### config.mk
export PLATFORM = asap7
export DESIGN_NAME = seg_scan_controller
export DESIGN_NICKNAME = d
export VERILOG_FILES = /design/src/rtl/seg_scan_controller.sv
export SDC_FILE = /design/constraint.sdc
export NUM_CORES = 1
export LEC_CHECK = 0
export BUFFER_PORTS_ARGS = -buffer_cell BUFx2_ASAP7_75t_R
export CORE_MARGIN = 1
export CORE_UTILIZATION = 52
export CORNER = BC
export CTS_BUF_LIST = BUFx4_ASAP7_75t_R BUFx8_ASAP7_75t_R BUFx16f_ASAP7_75t_R
export DETAILED_ROUTE_END_ITERATION = 10
export PLACE_DENSITY_LB_ADDON = 0.2
export SLEW_MARGIN = 15
export SYNTH_ARGS = -nofsm -noshare
export SYNTH_HDL_FRONTEND = slang
export SYNTH_SLANG_ARGS = --single-unit
### constraint.sdc
# times in ps, capacitances in fF
create_clock -name Clock -period 360 [get_ports Clock]
set_input_delay 18 -clock Clock [delete_from_list [all_inputs] [get_ports Clock]]
set_output_delay 18 -clock Clock [all_outputs]
set_load 5 [all_outputs]
### src/rtl/seg_scan_controller.sv
// ---------------------------------------------------------------------------
// seg_scan_controller
//
// Drives an 8-digit, time-multiplexed seven-segment display with a 32-bit
// word shown as eight hex digits. The word is {instruction, PC}, and digit 7
// is the leftmost digit. Each digit slot has two phases:
//   * GAP: all anodes are off, which prevents ghosting.
//   * ON:  the digit is lit.
// A word written through the valid/ready port waits in a pending shadow
// register. It moves to the displayed register only on the last cycle of a
// frame, so a single frame never mixes two words.
//
// Ports
//   Clock      in   1   system clock, rising edge
//   Reset      in   1   asynchronous, active-high reset
//   Data       in   32  word to display; digit i shows Data[4i+3:4i]
//   DataValid  in   1   Data offered this cycle
//   DataReady  out  1   pending register empty (transfer on Valid & Ready)
//   BlankEn    in   1   blank leading-zero digits (digit 0 never blanked)
//   DPMask     in   8   decimal point per digit, 1 = lit
//   out7       out  7   segments {g,f,e,d,c,b,a}, active-low
//   dp         out  1   decimal point, active-low
//   en_out     out  8   digit anodes, active-low
//   FrameDone  out  1   pulse on the last ON cycle of digit 7
// ---------------------------------------------------------------------------
module seg_scan_controller #(
   parameter int unsigned REFRESH_CYCLES = 100000,
   parameter int unsigned GAP_CYCLES     = 16,
   parameter int unsigned CNT_W          = 17
) (
   input  logic        Clock,
   input  logic        Reset,
   input  logic [31:0] Data,
   input  logic        DataValid,
   output logic        DataReady,
   input  logic        BlankEn,
   input  logic [7:0]  DPMask,
   output logic [6:0]  out7,
   output logic        dp,
   output logic [7:0]  en_out,
   output logic        FrameDone
);

   localparam int unsigned DATA_W  = 32;
   localparam int unsigned DIGIT_W = 3;

   localparam logic [0:0] PH_GAP = 1'b0;
   localparam logic [0:0] PH_ON  = 1'b1;

   localparam logic [CNT_W-1:0]   ON_LAST    = CNT_W'(REFRESH_CYCLES - 1);
   localparam logic [CNT_W-1:0]   GAP_LAST   = CNT_W'(GAP_CYCLES - 1);
   localparam logic [DIGIT_W-1:0] LAST_DIGIT = DIGIT_W'(7);

   localparam logic [7:0] ANODES_OFF = 8'hFF;
   localparam logic [6:0] SEGS_OFF   = 7'h7F;

   // Scan state
   logic [0:0]         phase,    phase_nx;
   logic [DIGIT_W-1:0] digit,    digit_nx;
   logic [CNT_W-1:0]   cnt,      cnt_nx;

   // Next values for the registered display outputs
   logic [7:0]         en_nx;
   logic [6:0]         seg_nx;
   logic               dp_nx;
   logic               frame_done_nx;

   // Displayed word and pending shadow word
   logic [DATA_W-1:0]  active;
   logic [DATA_W-1:0]  pending;

   // Digit decode helpers
   logic [DATA_W-1:0]  upper;
   logic [3:0]         nibble;
   logic               blank;

   // Hex to active-low {g,f,e,d,c,b,a}
   function automatic logic [6:0] hex7(input logic [3:0] n);
      logic [6:0] s;
      case (n)
         4'h0:    s = 7'h40;
         4'h1:    s = 7'h79;
         4'h2:    s = 7'h24;
         4'h3:    s = 7'h30;
         4'h4:    s = 7'h19;
         4'h5:    s = 7'h12;
         4'h6:    s = 7'h02;
         4'h7:    s = 7'h78;
         4'h8:    s = 7'h00;
         4'h9:    s = 7'h10;
         4'hA:    s = 7'h08;
         4'hB:    s = 7'h03;
         4'hC:    s = 7'h46;
         4'hD:    s = 7'h21;
         4'hE:    s = 7'h06;
         default: s = 7'h0E;
      endcase
      return s;
   endfunction

   // Next-state and next-output logic.
   // The outputs are computed from the *next* state, so the registered
   // outputs line up with the state they describe. As a result, the first
   // ON cycle of a digit already shows its anode.
   always_comb begin
      phase_nx      = phase;
      digit_nx      = digit;
      cnt_nx        = cnt + CNT_W'(1);
      en_nx         = ANODES_OFF;
      seg_nx        = SEGS_OFF;
      dp_nx         = 1'b1;
      frame_done_nx = 1'b0;
      upper         = '0;
      nibble        = 4'h0;
      blank         = 1'b0;

      case (phase)
         PH_GAP: begin
            if (cnt == GAP_LAST) begin
               phase_nx = PH_ON;
               cnt_nx   = '0;
            end
         end
         PH_ON: begin
            if (cnt == ON_LAST) begin
               phase_nx = PH_GAP;
               digit_nx = digit + DIGIT_W'(1);
               cnt_nx   = '0;
            end
         end
         default: begin
            phase_nx = PH_GAP;
            digit_nx = '0;
            cnt_nx   = '0;
         end
      endcase

      // A digit is a leading zero when it and every digit to its left are zero
      upper  = active >> {digit_nx, 2'b00};
      nibble = upper[3:0];
      blank  = BlankEn && (digit_nx != '0) && (upper == '0);

      if ((phase_nx == PH_ON) && !blank) begin
         en_nx  = ~(8'b0000_0001 << digit_nx);
         seg_nx = hex7(nibble);
         dp_nx  = ~DPMask[digit_nx];
      end

      frame_done_nx = (phase_nx == PH_ON) && (digit_nx == LAST_DIGIT) &&
                      (cnt_nx == ON_LAST);
   end

   // State register and registered display outputs
   always_ff @(posedge Clock or posedge Reset) begin
      if (Reset) begin
         phase     <= PH_GAP;
         digit     <= '0;
         cnt       <= '0;
         en_out    <= ANODES_OFF;
         out7      <= SEGS_OFF;
         dp        <= 1'b1;
         FrameDone <= 1'b0;
      end else begin
         phase     <= phase_nx;
         digit     <= digit_nx;
         cnt       <= cnt_nx;
         en_out    <= en_nx;
         out7      <= seg_nx;
         dp        <= dp_nx;
         FrameDone <= frame_done_nx;
      end
   end

   // Handshake and frame-boundary promotion.
   // An accept needs an empty pending register, and a promotion needs a full
   // one, so the two branches can never fire together. A word accepted in the
   // FrameDone cycle therefore waits for the next boundary.
   always_ff @(posedge Clock or posedge Reset) begin
      if (Reset) begin
         active    <= '0;
         pending   <= '0;
         DataReady <= 1'b1;
      end else if (DataValid && DataReady) begin
         pending   <= Data;
         DataReady <= 1'b0;
      end else if (FrameDone && !DataReady) begin
         active    <= pending;
         DataReady <= 1'b1;
      end
   end

endmodule

======== Word-level counts from Yosys, hierarchy flattened ========
Memory sizes are Yosys's and may differ from the RTL's.
Cells that the tools add are included.
word-level totals
  bits in registers ....................... 103
  logic and storage cells ................. 52
  output and inout bits ................... 18
  memories kept ........................... 1
  bits of input ports ..................... 44
  memory bits (read-only) ................. 112
memory list
  memory           depth  width  rd ports  clocked after memory_dff  wr ports  RTL line  source
  (no name shown)  16     7      1         0                         0         80        case (n)
cells by class
  multiplexer cells ....................... 15
  shifts and indexed selects .............. 2
  reductions and logical operators ........ 13
  equality and inequality tests ........... 4
  add/sub/neg operators ................... 2
  $lt $le $gt $ge ......................... 1
  bitwise operators ....................... 4
operators with widths
  operator               number
  $eq 17x17->1 const B   2
  $mux 17                2
  $pmux 17 s2            1
  $logic_not 32->1       1
  $shr 32x5->32          1
  $add 17x1->17 const B  1
  $eq 17x4->1 const B    1
  $mux 8                 1
  $not 8->8              1
  $shl 1x3->8 const A    1
  $logic_and 1x1->1      7
  $mux 7                 1
  $mux 1                 6
  $mux 3                 2
  $lt 3x4->1 const B     1
  $add 3x1->3 const B    1
  $bmux 1 s3             1
  $eq 3x3->1 const B     1
  $not 1->1              3
  $reduce_bool 3->1      1
  $logic_not 1->1        2
  $pmux 1 s2             1
  $reduce_and 2->1       1
  $reduce_bool 2->1      1

======== Logic depth before layout (Yosys ltp) ========
Gate-level depths: netlist of run 1.
  word-level depth ........................ 9
  depth in mapped cells ................... 14
  depth with buffers taken out ............ 11

======== Worst setup path after synthesis of run 1 ========
No wires, ideal clock.
  kind .................................... register -> register
  start point ............................. register cnt[0]
  end point ............................... register out7[4]
  setup slack ............................. -17.8 ps
  buffers on the path ..................... 1
  library setup time ...................... 14.9 ps
  clock period less this slack ............ 377.8 ps
  stages on the path, launching flop included .. 12
  arrival time ............................ 362.8 ps
  path through ............................ DFFASRHQNx1 -> OR4x1 -> OR4x1 -> OR5x1 -> OA211x2 -> AO33x2 -> AOI221x1 -> AND3x1 -> OA211x2 -> AO21x2 -> BUFx6f -> AO221x1
between the ends
  cells in the longest elaborated chain, start to end .. 9
  elaborated cells between the ends (all ways) .. 16
ends and longest elaborated chain
  what                                                          RTL line  source
  start: declaration                                            60        logic [CNT_W-1:0] cnt, cnt_nx;
  start signal: assignment                                      166       cnt <= cnt_nx;
  $eq 17x17->1                                                  125       if (cnt == ON_LAST) begin
  $mux 3                                                        125
  $mux 3                                                        117       case (phase)
  $shr 32x5->32 / $reduce_bool 3->1 (equally long branches)     139, 141
  $logic_not 32->1 / $logic_and 1x1->1 (equally long branches)  141       blank = BlankEn && (digit_nx != '0) && (upper == '0);
  $logic_and 1x1->1                                             141
  $logic_not 1->1                                               143       if ((phase_nx == PH_ON) && !blank) begin
  $logic_and 1x1->1                                             143
  $mux 7 *                                                      143
  named net seg_nx[4]                                           64        logic [6:0] seg_nx;
  end signal: assignment                                        168       out7 <= seg_nx;
  end: declaration                                              38        output logic [6:0] out7,
The timed path passes the listed nets; every way through them passes the cells marked *.
A chain may end at the register's enable or synchronous reset.

======== Final worst setup path of run 1 ========
  start point ............................. register cnt[3]
  end point ............................... register en_out[1]
between the ends
  cells in the longest elaborated chain, start to end .. 9
  elaborated cells between the ends (all ways) .. 17
ends and longest elaborated chain
  what                                                          RTL line  source
  $eq 17x17->1                                                  125
  $mux 3                                                        125
  $mux 3                                                        117
  $shr 32x5->32 / $reduce_bool 3->1 (equally long branches)     139, 141
  $logic_not 32->1 / $logic_and 1x1->1 (equally long branches)  141
  $logic_and 1x1->1                                             141
  $logic_not 1->1                                               143
  $logic_and 1x1->1                                             143
  $mux 8 *                                                      143
  named net en_nx[1]                                            63        logic [7:0] en_nx;
  end signal: assignment                                        167       en_out <= en_nx;
  end: declaration                                              40        output logic [7:0] en_out,
Marked as above.

==> summary.md, run 1 <==
| Metric | Value |
|---|---|
| CTS max path bufs | `2` |
| Slew Viols, Final | `0` |
| Yosys top cell by area | `DFFASRHQNx1` |
| Initial core utilization | `0.5281` |
| Period utilisation layout | `0.9754` |
| Die W | `14.57 µm` |
| Achievable frequency | `2.848 GHz` |
| Leakage | `0.05970 µW` |
| CTS root buf | `BUFx4` |
| Internal reg-to-reg setup slack | `9 ps` |
| Fillcell total | `842` |
| Required @ worst endpoint | `405 ps` |
| Master of the slowest instance on the critical path | `DFFASRHQNx1` |
| Startpoint Class | `flip-flop` |
| Slowest cell delay on critical path | `49 ps` |
| Drt first pass iters | `4` |
| Largest net degree at the start of global routing | `65` |
| All-Layer GR Usage | `0.09672` |
| # DRC | `0` |
| Rows | `46` |
| Core ar. | `155.6 µm²` |
| Crit path arrival time | `396 ps` |
| Hold depth | `4` |
| Clk_skew | `4.058 ps` |
| PortBufs | `61` |
| Min Hold Slack | `2.326 ps` |
| Worst hold path type | `primary input to flip-flop` |
| Critical Path, Cell by Cell | `OR4x1 > OR4x1 > BUFx6f > OR2x2 > BUFx3 > AND3x1 > OA221x2 > OA222x2 > AND3x1 > OA211x2 > AO21x2 > OR4x1` |
| Ant. Diodes | `0` |
| I/O pin count | `62` |
| GRT M3 Usage | `0.1981` |
| Worst Tran Pin Value | `218.8 ps` |
| WL final | `1.650 mm` |
| Commonest cells after routing, fill and taps aside | `BUFx2 (137), DFFASRHQNx1 (103), TIEHIx1 (103), AND3x1 (64), OA21x2 (51)` |
| GRT M4 Usage | `0.02169` |
| WL per Instance | `1.815 µm` |
| PD cells | `5514 nW/µm²` |
| Max-slew headroom | `0.3163` |
| Reg area | `39.05 µm²` |
| Share of layout cells above drive strength 1 | `0.3843` |
| R2r startpoint | `cnt[3]` |
| Final min period | `351.1 ps` |
| RD Place Congestion | `0.5580` |
| HP Start | `DataValid` |
| Hold EP | `pending[6]` |
| Synth top area share | `0.4752` |
| Total congestion overflow | `0` |
| Sequential area share after synthesis | `0.4752` |
| FF-to-FF End | `en_out[1]` |
| Outcome | `finished, final reports clean` |
| Synth Register Bits | `103` |
| M2 track demand over resource | `0.2253` |
| RSZ-0062 raised after global routing | `no` |
| Mapped Cells | `551` |
| Clock sinks | `103` |
| Vias | `6181` |
| Max-cap violations | `0` |
| Setup Total Neg Slack | `0 ps` |
| Asr flop ratio synth | `1.000` |
| Final hold vios | `0` |
| Commonest non-fill, non-tap cell in the layout | `BUFx2` |
| Clock transition at the registers of the reported paths | `23 ps` |
| Placed cell count | `806` |
| Area taken by multi-input logic gates | `38.52 µm²` |
| GRT busiest layer | `M2` |
| Tot Pwr | `568.1 µW` |
| Count of final setup violators | `0` |
| Crit path kind | `flip-flop to flip-flop` |
| Post-synthesis instance area | `82.17 µm²` |
| Area grow syn2layout | `25.37%` |
| CTS tree | `done` |
| R2R depth | `12` |
| Post-Route Utilization | `0.6621` |
| Final instance count without filler cells | `909` |
| Final #Nets | `856` |
| Most frequent cell on the critical path | `OR4x1` |
| DPL Wire Length | `1.182 mm` |
| Inserted Clock Buffers | `9` |
| Vias in the first global route | `5595` |
| Global-route wire length before repair | `2.710 mm` |
| Syn avg cell area | `0.1491 µm²` |
| Clk Latency, worst-skew pair | `51 ps` |
| CTS resizes | `0` |
| H-tree depth | `3` |
| Yosys cell types | `40` |
| Die footprint | `212.3 µm²` |
| Vias/cell | `6.800` |
| Top cells by area, synth | `DFFASRHQNx1 (48%), AND3x1 (6.8%), OA21x2 (6.2%)` |
| Final ANT Viol Nets | `0` |
| Max rail drop VDD | `2105 µV` |
| Worst-path fanout max | `13` |
| DRT iter0 DRCs | `166` |
| Die H | `14.57 µm` |
| Yosys warns | `1` |
| Ys flop type | `DFFASRHQNx1` |
| CP endpoint kind | `flip-flop` |
layer usage:
metal	wire length, µm	vias to the layer above
M2	603	3402
M6	0	0
M1	-	2373
M7	0	-
M3	849	370
M4	158	36
M5	39	0
per-stage QoR:
step	setup WS (ps)	area, µm²
after floorplan	-11.01	86.65
after global placement	14.37	94.03
after detailed placement	8.110	94.03
after CTS	3.438	100.7
after global routing	2.000	103.0
final	8.854	103.0
cell usage after synthesis, types with 5 or more instances:
library cell,n
AND3x1,64
BUFx2,29
OR5x1,5
OAI21x1,16
OA21x2,50
AOI21x1,36
OA211x2,13
XOR2x2,7
INVx1,47
AND4x1,10
AO21x1,15
OR4x1,12
AND2x2,20
NAND2x1,45
OR2x2,12
NOR2x1,5
DFFASRHQNx1,103
OR3x1,19
AND5x1,5
AO221x1,9
state kept, by name, indices dropped and copies added (netlist names):
register / cells
cnt: 17
pending: 32
DataReady: 1
active: 32
digit: 3
phase: 1
FrameDone: 1
dp: 1
en_out: 8
out7: 7
power breakdown:
group	internal [µW]	switching, µW	total, µW
logic	26.1	27.2	53.3
registers	287	0.0593	287
clock network	77.8	150	228
area by class of cell:
type	count	share of cell area
Clock buffer	10	0.009907
Tap cell	92	0.02604
Tie cell	103	0.04373
Sequential cell	103	0.3790
Timing Repair Buffer	179	0.1383
Clock inverter	6	0.009057
Inverter	47	0.02010
Multi-Input combinational cell	369	0.3739
worst max-delay path: cells and delay by family, from the launching register on:
kind / cells / cell delay (ps)
buffers and inverters: 2 / 43
DFF: 1 / 49
AOI/OAI and AO/OA: 4 / 101
and+or+nand+nor: 6 / 149
cells by family after synthesis:
logic type	count (synthesis)	share of synthesized area
compound gates	155	0.2191
xor+xnor	9	0.01757
fa+ha+maj	1	0.001597
buf+inv	79	0.05749
flops	103	0.4752
other cells	1	0.0005323
simple gates	203	0.2285
how the worst max path moves through the flow:
stage / startpoint / end / cells after the start
floorplan: cnt[0] / out7[4] / 11
global placement: cnt[3] / en_out[1] / 12
detailed placement: cnt[3] / en_out[5] / 11
CTS: cnt[3] / en_out[0] / 11
global route: cnt[3] / en_out[2] / 12
finish: cnt[3] / en_out[1] / 12
what timing repair did:
action / CTS / global route
endpoints found under the hold margin: 32 / 38
endpoints found under the setup margin: 0 / 13
setup buffers: 0 / 8
hold buffers: 65 / 10
Note: power is estimated with default switching activity, not from simulation.
==> run 2: changes to the inputs <==
- clock period: 360 -> 320 ps (I/O delays scaled with it)
==> summary.md, run 2 (same netlist as run 1, synthesis figures left out) <==
| Metric | Value |
|---|---|
| Rows | `46 (unchanged)` |
| Drt first pass iters | `4 (unchanged)` |
| Final min period | `333.1 ps (was 351.1 ps)` |
| Achievable frequency | `3.002 GHz (was 2.848 GHz)` |
| RD Place Congestion | `0.5865 (was 0.5580)` |
| Failing checks | `negative setup slack` |
| Final instance count without filler cells | `959 (was 909)` |
| PD cells | `5805 nW/µm² (was 5514 nW/µm²)` |
| Worst Tran Pin Value | `127.6 ps (was 218.8 ps)` |
| GRT M3 Usage | `0.2024 (was 0.1981)` |
| WL per Instance | `1.742 µm (was 1.815 µm)` |
| Critical Path, Cell by Cell | `OR4x1 > OR4x1 > BUFx6f > OR2x6 > BUFx6f > AND4x1 > OA222x2 > OA211x2 > AO21x1 > AO21x1 > AO21x2 > OR4x1 (was OR4x1 > OR4x1 > BUFx6f > OR2x2 > BUFx3 > AND3x1 > OA221x2 > OA222x2 > AND3x1 > OA211x2 > AO21x2 > OR4x1)` |
| I/O pin count | `62 (unchanged)` |
| Count of final setup violators | `16 (was 0)` |
| DRT iter0 DRCs | `195 (was 166)` |
| Worst-path fanout max | `8 (was 13)` |
| CP endpoint kind | `flip-flop (unchanged)` |
| All-Layer GR Usage | `0.09704 (was 0.09672)` |
| Required @ worst endpoint | `364 ps (was 405 ps)` |
| Largest net degree at the start of global routing | `59 (was 65)` |
| Max-cap violations | `0 (unchanged)` |
| HP Start | `Data[3] (was DataValid)` |
| Max rail drop VDD | `2076 µV (was 2105 µV)` |
| Max-slew headroom | `0.6013 (was 0.3163)` |
| GRT busiest layer | `M2 (unchanged)` |
| Total congestion overflow | `0 (unchanged)` |
| Clk Latency, worst-skew pair | `51 ps (about the same)` |
| Final worst slack | `-13.10 ps (was 8.854 ps)` |
| Area taken by multi-input logic gates | `38.94 µm² (was 38.52 µm²)` |
| Vias in the first global route | `5827 (was 5595)` |
| Clock sinks | `103 (unchanged)` |
| CTS max path bufs | `2 (unchanged)` |
| Master of the slowest instance on the critical path | `DFFASRHQNx1 (unchanged)` |
| M2 track demand over resource | `0.2172 (was 0.2253)` |
| Final hold vios | `0 (unchanged)` |
| Area grow syn2layout | `30.64% (was 25.37%)` |
| GRT M4 Usage | `0.02692 (was 0.02169)` |
| Core ar. | `155.6 µm² (unchanged)` |
| Clk_skew | `5.022 ps (was 4.058 ps)` |
| Largest regs | `active x32, pending x32, cnt x17 (unchanged)` |
| DPL Wire Length | `1.207 mm (was 1.182 mm)` |
| Global-route wire length before repair | `2.714 mm (was 2.710 mm)` |
| Min Hold Slack | `1.817 ps (was 2.326 ps)` |
| Most frequent cell on the critical path | `OR4x1 (unchanged)` |
| Final #Nets | `909 (was 856)` |
| CTS root buf | `BUFx4 (unchanged)` |
| Leakage | `0.06784 µW (was 0.05970 µW)` |
| Ant. Diodes | `0 (unchanged)` |
| Die footprint | `212.3 µm² (unchanged)` |
| Die W | `14.57 µm (unchanged)` |
| Clock transition at the registers of the reported paths | `22 ps (was 23 ps)` |
| Crit path kind | `flip-flop to flip-flop (unchanged)` |
| CTS tree | `done (unchanged)` |
| Worst hold path type | `primary input to flip-flop (unchanged)` |
| WL final | `1.671 mm (was 1.650 mm)` |
| R2r startpoint | `cnt[3] (unchanged)` |
| Crit path arrival time | `377 ps (was 396 ps)` |
| Tot Pwr | `623.2 µW (was 568.1 µW)` |
| Startpoint Class | `flip-flop (unchanged)` |
| Die H | `14.57 µm (unchanged)` |
| Inserted Clock Buffers | `9 (unchanged)` |
| Reg area | `39.05 µm² (unchanged)` |
| Period utilisation layout | `1.041 (was 0.9754)` |
| # DRC | `0 (unchanged)` |
| Crit path to | `en_out[5] (was en_out[1])` |
| Initial core utilization | `0.5281 (unchanged)` |
| Fillcell total | `845 (was 842)` |
| Commonest cells after routing, fill and taps aside | `BUFx2 (146), DFFASRHQNx1 (103), TIEHIx1 (103), BUFx3 (73), AND3x1 (64) (was BUFx2 (137), DFFASRHQNx1 (103), TIEHIx1 (103), AND3x1 (64), OA21x2 (51))` |
| Share of layout cells above drive strength 1 | `0.4245 (was 0.3843)` |
| H-tree depth | `3 (unchanged)` |
| Vias/cell | `6.677 (was 6.800)` |
| Outcome | `finished with violations (was finished, final reports clean)` |
| FF-to-FF End | `en_out[5] (was en_out[1])` |
| RSZ-0062 raised after global routing | `yes (was no)` |
| Slowest cell delay on critical path | `45 ps (was 49 ps)` |
| Vias | `6403 (was 6181)` |
| PortBufs | `61 (unchanged)` |
| Internal reg-to-reg setup slack | `-13 ps (was 9 ps)` |
| R2R depth | `12 (unchanged)` |
| Commonest non-fill, non-tap cell in the layout | `BUFx2 (unchanged)` |
| Crit. Startpoint | `cnt[3] (unchanged)` |
| Final ANT Viol Nets | `0 (unchanged)` |
| Slew Viols, Final | `0 (unchanged)` |
| Placed cell count | `849 (was 806)` |
## run 2: changes by cell type in the layout (fill, tap and decap cells not counted), moves of 2 or more
cell	delta
CKINVDCx5p33	-2
BUFx2	+9
OR2x2	-2
BUFx16f	-2
BUFx3	+35
OR2x6	+2
BUFx6f	+9
## run 2: final cells by class
cell class / count / area share
clock buffer: 10 / 0.01019
tap: 92 / 0.02499
tie: 103 / 0.04197
inverter: 47 / 0.01942
timing repair buffer: 231 / 0.1747
sequential: 103 / 0.3637
clock inverter: 3 / 0.002309
multi-input combinational: 370 / 0.3628
## run 2: how the worst min path moves through the flow
| stage | to | slack [ps] | cells past startpoint |
|---|---|---|---|
| finish | pending[3] | 2 | 4 |
| detailed placement | pending[19] | 32 | 2 |
| global route | pending[22] | 0.08 | 4 |
| floorplan | pending[6] | 21 | 1 |
| CTS | pending[8] | 0.009 | 4 |
| global placement | pending[7] | 32 | 2 |
## run 2: power by group
group	internal (µW)	switching, µW	total, µW
clock	87.2	154	241
sequential	323	0.0655	323
combinational	28.1	30.9	59.1
## run 2: metal layers
layer	wire (µm)	share of wire	vias to the layer above
M5	38	0.023	0
M3	868	0.52	337
M2	611	0.37	3551
M7	0	0	-
M6	0	0	0
M1	-	-	2478
M4	152	0.091	37
## run 2: what timing repair did
item	4_1_cts	5_1_grt
pin swaps	9	7
setup endpoints to repair	16	17
resized for setup	12	3
hold buffers	71	14
cloned	3	0
endpoints found under the hold margin	49	14
setup buffers	3	6
## run 2: through the flow
step	area [µm²]	setup TNS (ps)	setup slack [ps]	utilization
3_3_place_gp	98.20	-133.5	-11.36	0.6311
4_1_cts	105.7	-158.7	-14.11	0.6792
3_5_place_dp	98.20	-177.3	-14.54	0.6311
2_1_floorplan	86.65	-698.2	-50.86	-
5_1_grt	107.4	-232.1	-19.07	0.6899
6_report	107.4	-127.3	-13.10	0.6899
## run 2: critical path: cells and delay by family (launching register included)
kind | cells | cell delay (ps)
AND/OR/NAND/NOR | 5 | 133
AO/OA/AOI/OAI | 5 | 108
flip-flops | 1 | 45
buffers and inverters | 2 | 37
==> run 3: changes to the inputs <==
- REMOVE_ABC_BUFFERS: not set -> 1
==> summary.md, run 3 (same netlist as run 1, synthesis figures left out) <==
| Metric | Value |
|---|---|
| Internal reg-to-reg setup slack | `-14 ps (was -13 ps)` |
| Die footprint | `212.3 µm² (unchanged)` |
| RSZ-0062 raised after global routing | `yes (unchanged)` |
| Die W | `14.57 µm (unchanged)` |
| Total congestion overflow | `0 (unchanged)` |
| Commonest non-fill, non-tap cell in the layout | `BUFx2 (unchanged)` |
| Startpoint Class | `flip-flop (unchanged)` |
| Period utilisation layout | `1.045 (was 1.041)` |
| Leakage | `0.06799 µW (was 0.06784 µW)` |
| Clk Latency, worst-skew pair | `50 ps (was 51 ps)` |
| Max-slew headroom | `0.5876 (was 0.6013)` |
| H-tree depth | `3 (unchanged)` |
| Clock sinks | `103 (unchanged)` |
| Drt first pass iters | `4 (unchanged)` |
| I/O pin count | `62 (unchanged)` |
| Rows | `46 (unchanged)` |
| Vias/cell | `6.629 (was 6.677)` |
| WL final | `1.645 mm (was 1.671 mm)` |
| Final hold vios | `0 (unchanged)` |
| Clk_skew | `4.066 ps (was 5.022 ps)` |
| Final ANT Viol Nets | `0 (unchanged)` |
| Max rail drop VDD | `3759 µV (was 2076 µV)` |
| Required @ worst endpoint | `356 ps (was 364 ps)` |
| Area taken by multi-input logic gates | `38.88 µm² (was 38.94 µm²)` |
| Die H | `14.57 µm (unchanged)` |
| Vias | `6331 (was 6403)` |
| DRT iter0 DRCs | `151 (was 195)` |
| Crit path arrival time | `370 ps (was 377 ps)` |
| Global-route wire length before repair | `2.730 mm (was 2.714 mm)` |
| Ant. Diodes | `0 (unchanged)` |
| Outcome | `finished with violations (unchanged)` |
| CTS root buf | `BUFx4 (unchanged)` |
| Final worst slack | `-14.48 ps (was -13.10 ps)` |
| CTS max path bufs | `2 (unchanged)` |
| Slew Viols, Final | `0 (unchanged)` |
| Worst Tran Pin Value | `132.0 ps (was 127.6 ps)` |
| Commonest cells after routing, fill and taps aside | `BUFx2 (139), DFFASRHQNx1 (103), TIEHIx1 (103), BUFx3 (72), AND3x1 (63) (was BUFx2 (146), DFFASRHQNx1 (103), TIEHIx1 (103), BUFx3 (73), AND3x1 (64))` |
| RD Place Congestion | `0.6535 (was 0.5865)` |
| Area grow syn2layout | `30.68% (was 30.64%)` |
| Setup Total Neg Slack | `-160.3 ps (was -127.3 ps)` |
| Post-Route Utilization | `0.6901 (was 0.6899)` |
| Hold depth | `4 (unchanged)` |
| Final min period | `334.5 ps (was 333.1 ps)` |
| Count of final setup violators | `16 (unchanged)` |
| WL per Instance | `1.723 µm (was 1.742 µm)` |
| Reg area | `39.05 µm² (unchanged)` |
| Core ar. | `155.6 µm² (unchanged)` |
| Achievable frequency | `2.990 GHz (was 3.002 GHz)` |
| Final #Nets | `903 (was 909)` |
| Initial core utilization | `0.5281 (unchanged)` |
| Placed cell count | `854 (was 849)` |
| Share of layout cells above drive strength 1 | `0.4218 (was 0.4245)` |
| # DRC | `0 (unchanged)` |
| Min Hold Slack | `1.323 ps (was 1.817 ps)` |
| PortBufs | `61 (unchanged)` |
| CTS tree | `done (unchanged)` |
| All-Layer GR Usage | `0.09752 (was 0.09704)` |
| Final instance count without filler cells | `955 (was 959)` |
| Largest net degree at the start of global routing | `35 (was 59)` |
| PD cells | `6078 nW/µm² (was 5805 nW/µm²)` |
| Max-cap violations | `0 (unchanged)` |
| Inserted Clock Buffers | `9 (unchanged)` |
| Vias in the first global route | `5958 (was 5827)` |
| Worst hold path type | `primary input to flip-flop (unchanged)` |
| Setup slack at placement | `-16.38 ps (was -14.54 ps)` |
| Worst-path fanout max | `7 (was 8)` |
| CP endpoint kind | `flip-flop (unchanged)` |
| Crit path kind | `flip-flop to flip-flop (unchanged)` |
| Clock transition at the registers of the reported paths | `22 ps (about the same)` |
| DPL Wire Length | `1.209 mm (was 1.207 mm)` |
| Largest regs | `active x32, pending x32, cnt x17 (unchanged)` |
| Fillcell total | `867 (was 845)` |
| Failing checks | `negative setup slack (unchanged)` |
| R2R depth | `11 (was 12)` |
[run 3: power by group]
part           internal, µW  switching [µW]
Combinational          27.7            30.6
Clock                   120             151
Sequential              323          0.0770
Total                   471             182
[run 3: path summary, 6_finish.rpt]
check                               to      start
max in group asynchronous    DataReady      Reset
min in group asynchronous  pending[22]      Reset
min reg2reg                  active[4]  active[4]
max reg2reg                    out7[4]     cnt[1]
max                            out7[4]     cnt[1]
min                        pending[22]   Data[22]
[run 3: layout make-up]
class | count | share of cell area
clock buffer | 13 | 0.01439
clock inverter | 2 | 0.001494
inverter | 47 | 0.01942
multi-input combinational | 370 | 0.3621
sequential | 103 | 0.3636
tap | 92 | 0.02498
tie | 103 | 0.04196
timing repair buffer | 225 | 0.1720
[run 3: timing repair]
item                                   4_1_cts  5_1_grt
pin swaps                                   15        5
cloned                                       3        0
endpoints found under the hold margin       43       11
resized for setup                           16        2
hold buffers                                67       11
setup endpoints to repair                   16       17
setup buffers                                3        2
[run 3: stage by stage]
step                instance area (µm²)  power, µW
global placement                  98.69      370.7
CTS                               106.4      653.3
floorplan                         83.97      357.2
detailed placement                98.69      370.9
finish                            107.4      652.7
global route                      107.4      672.6
[run 3: per-layer routing]
metal | up-vias | GRT usage | wire [µm]
M6 | 0 | 0 | 0
M1 | 2468 | - | -
M4 | 42 | 0.02356 | 157
M3 | 346 | 0.2014 | 842
M7 | - | 0 | 0
M2 | 3475 | 0.2227 | 599
M5 | 0 | 0.02903 | 46
[run 3: critical path, stage by stage (launching register included)]
cell and delay, ps:
DFFASRHQNx1 46, OR4x1 30, OR4x1 34, OR5x1 38, OA211x2 30, BUFx6f 14
AO33x2 29, AOI221x1 15, AND3x1 19, OA211x2 22, AO21x2 22, AO221x1 18
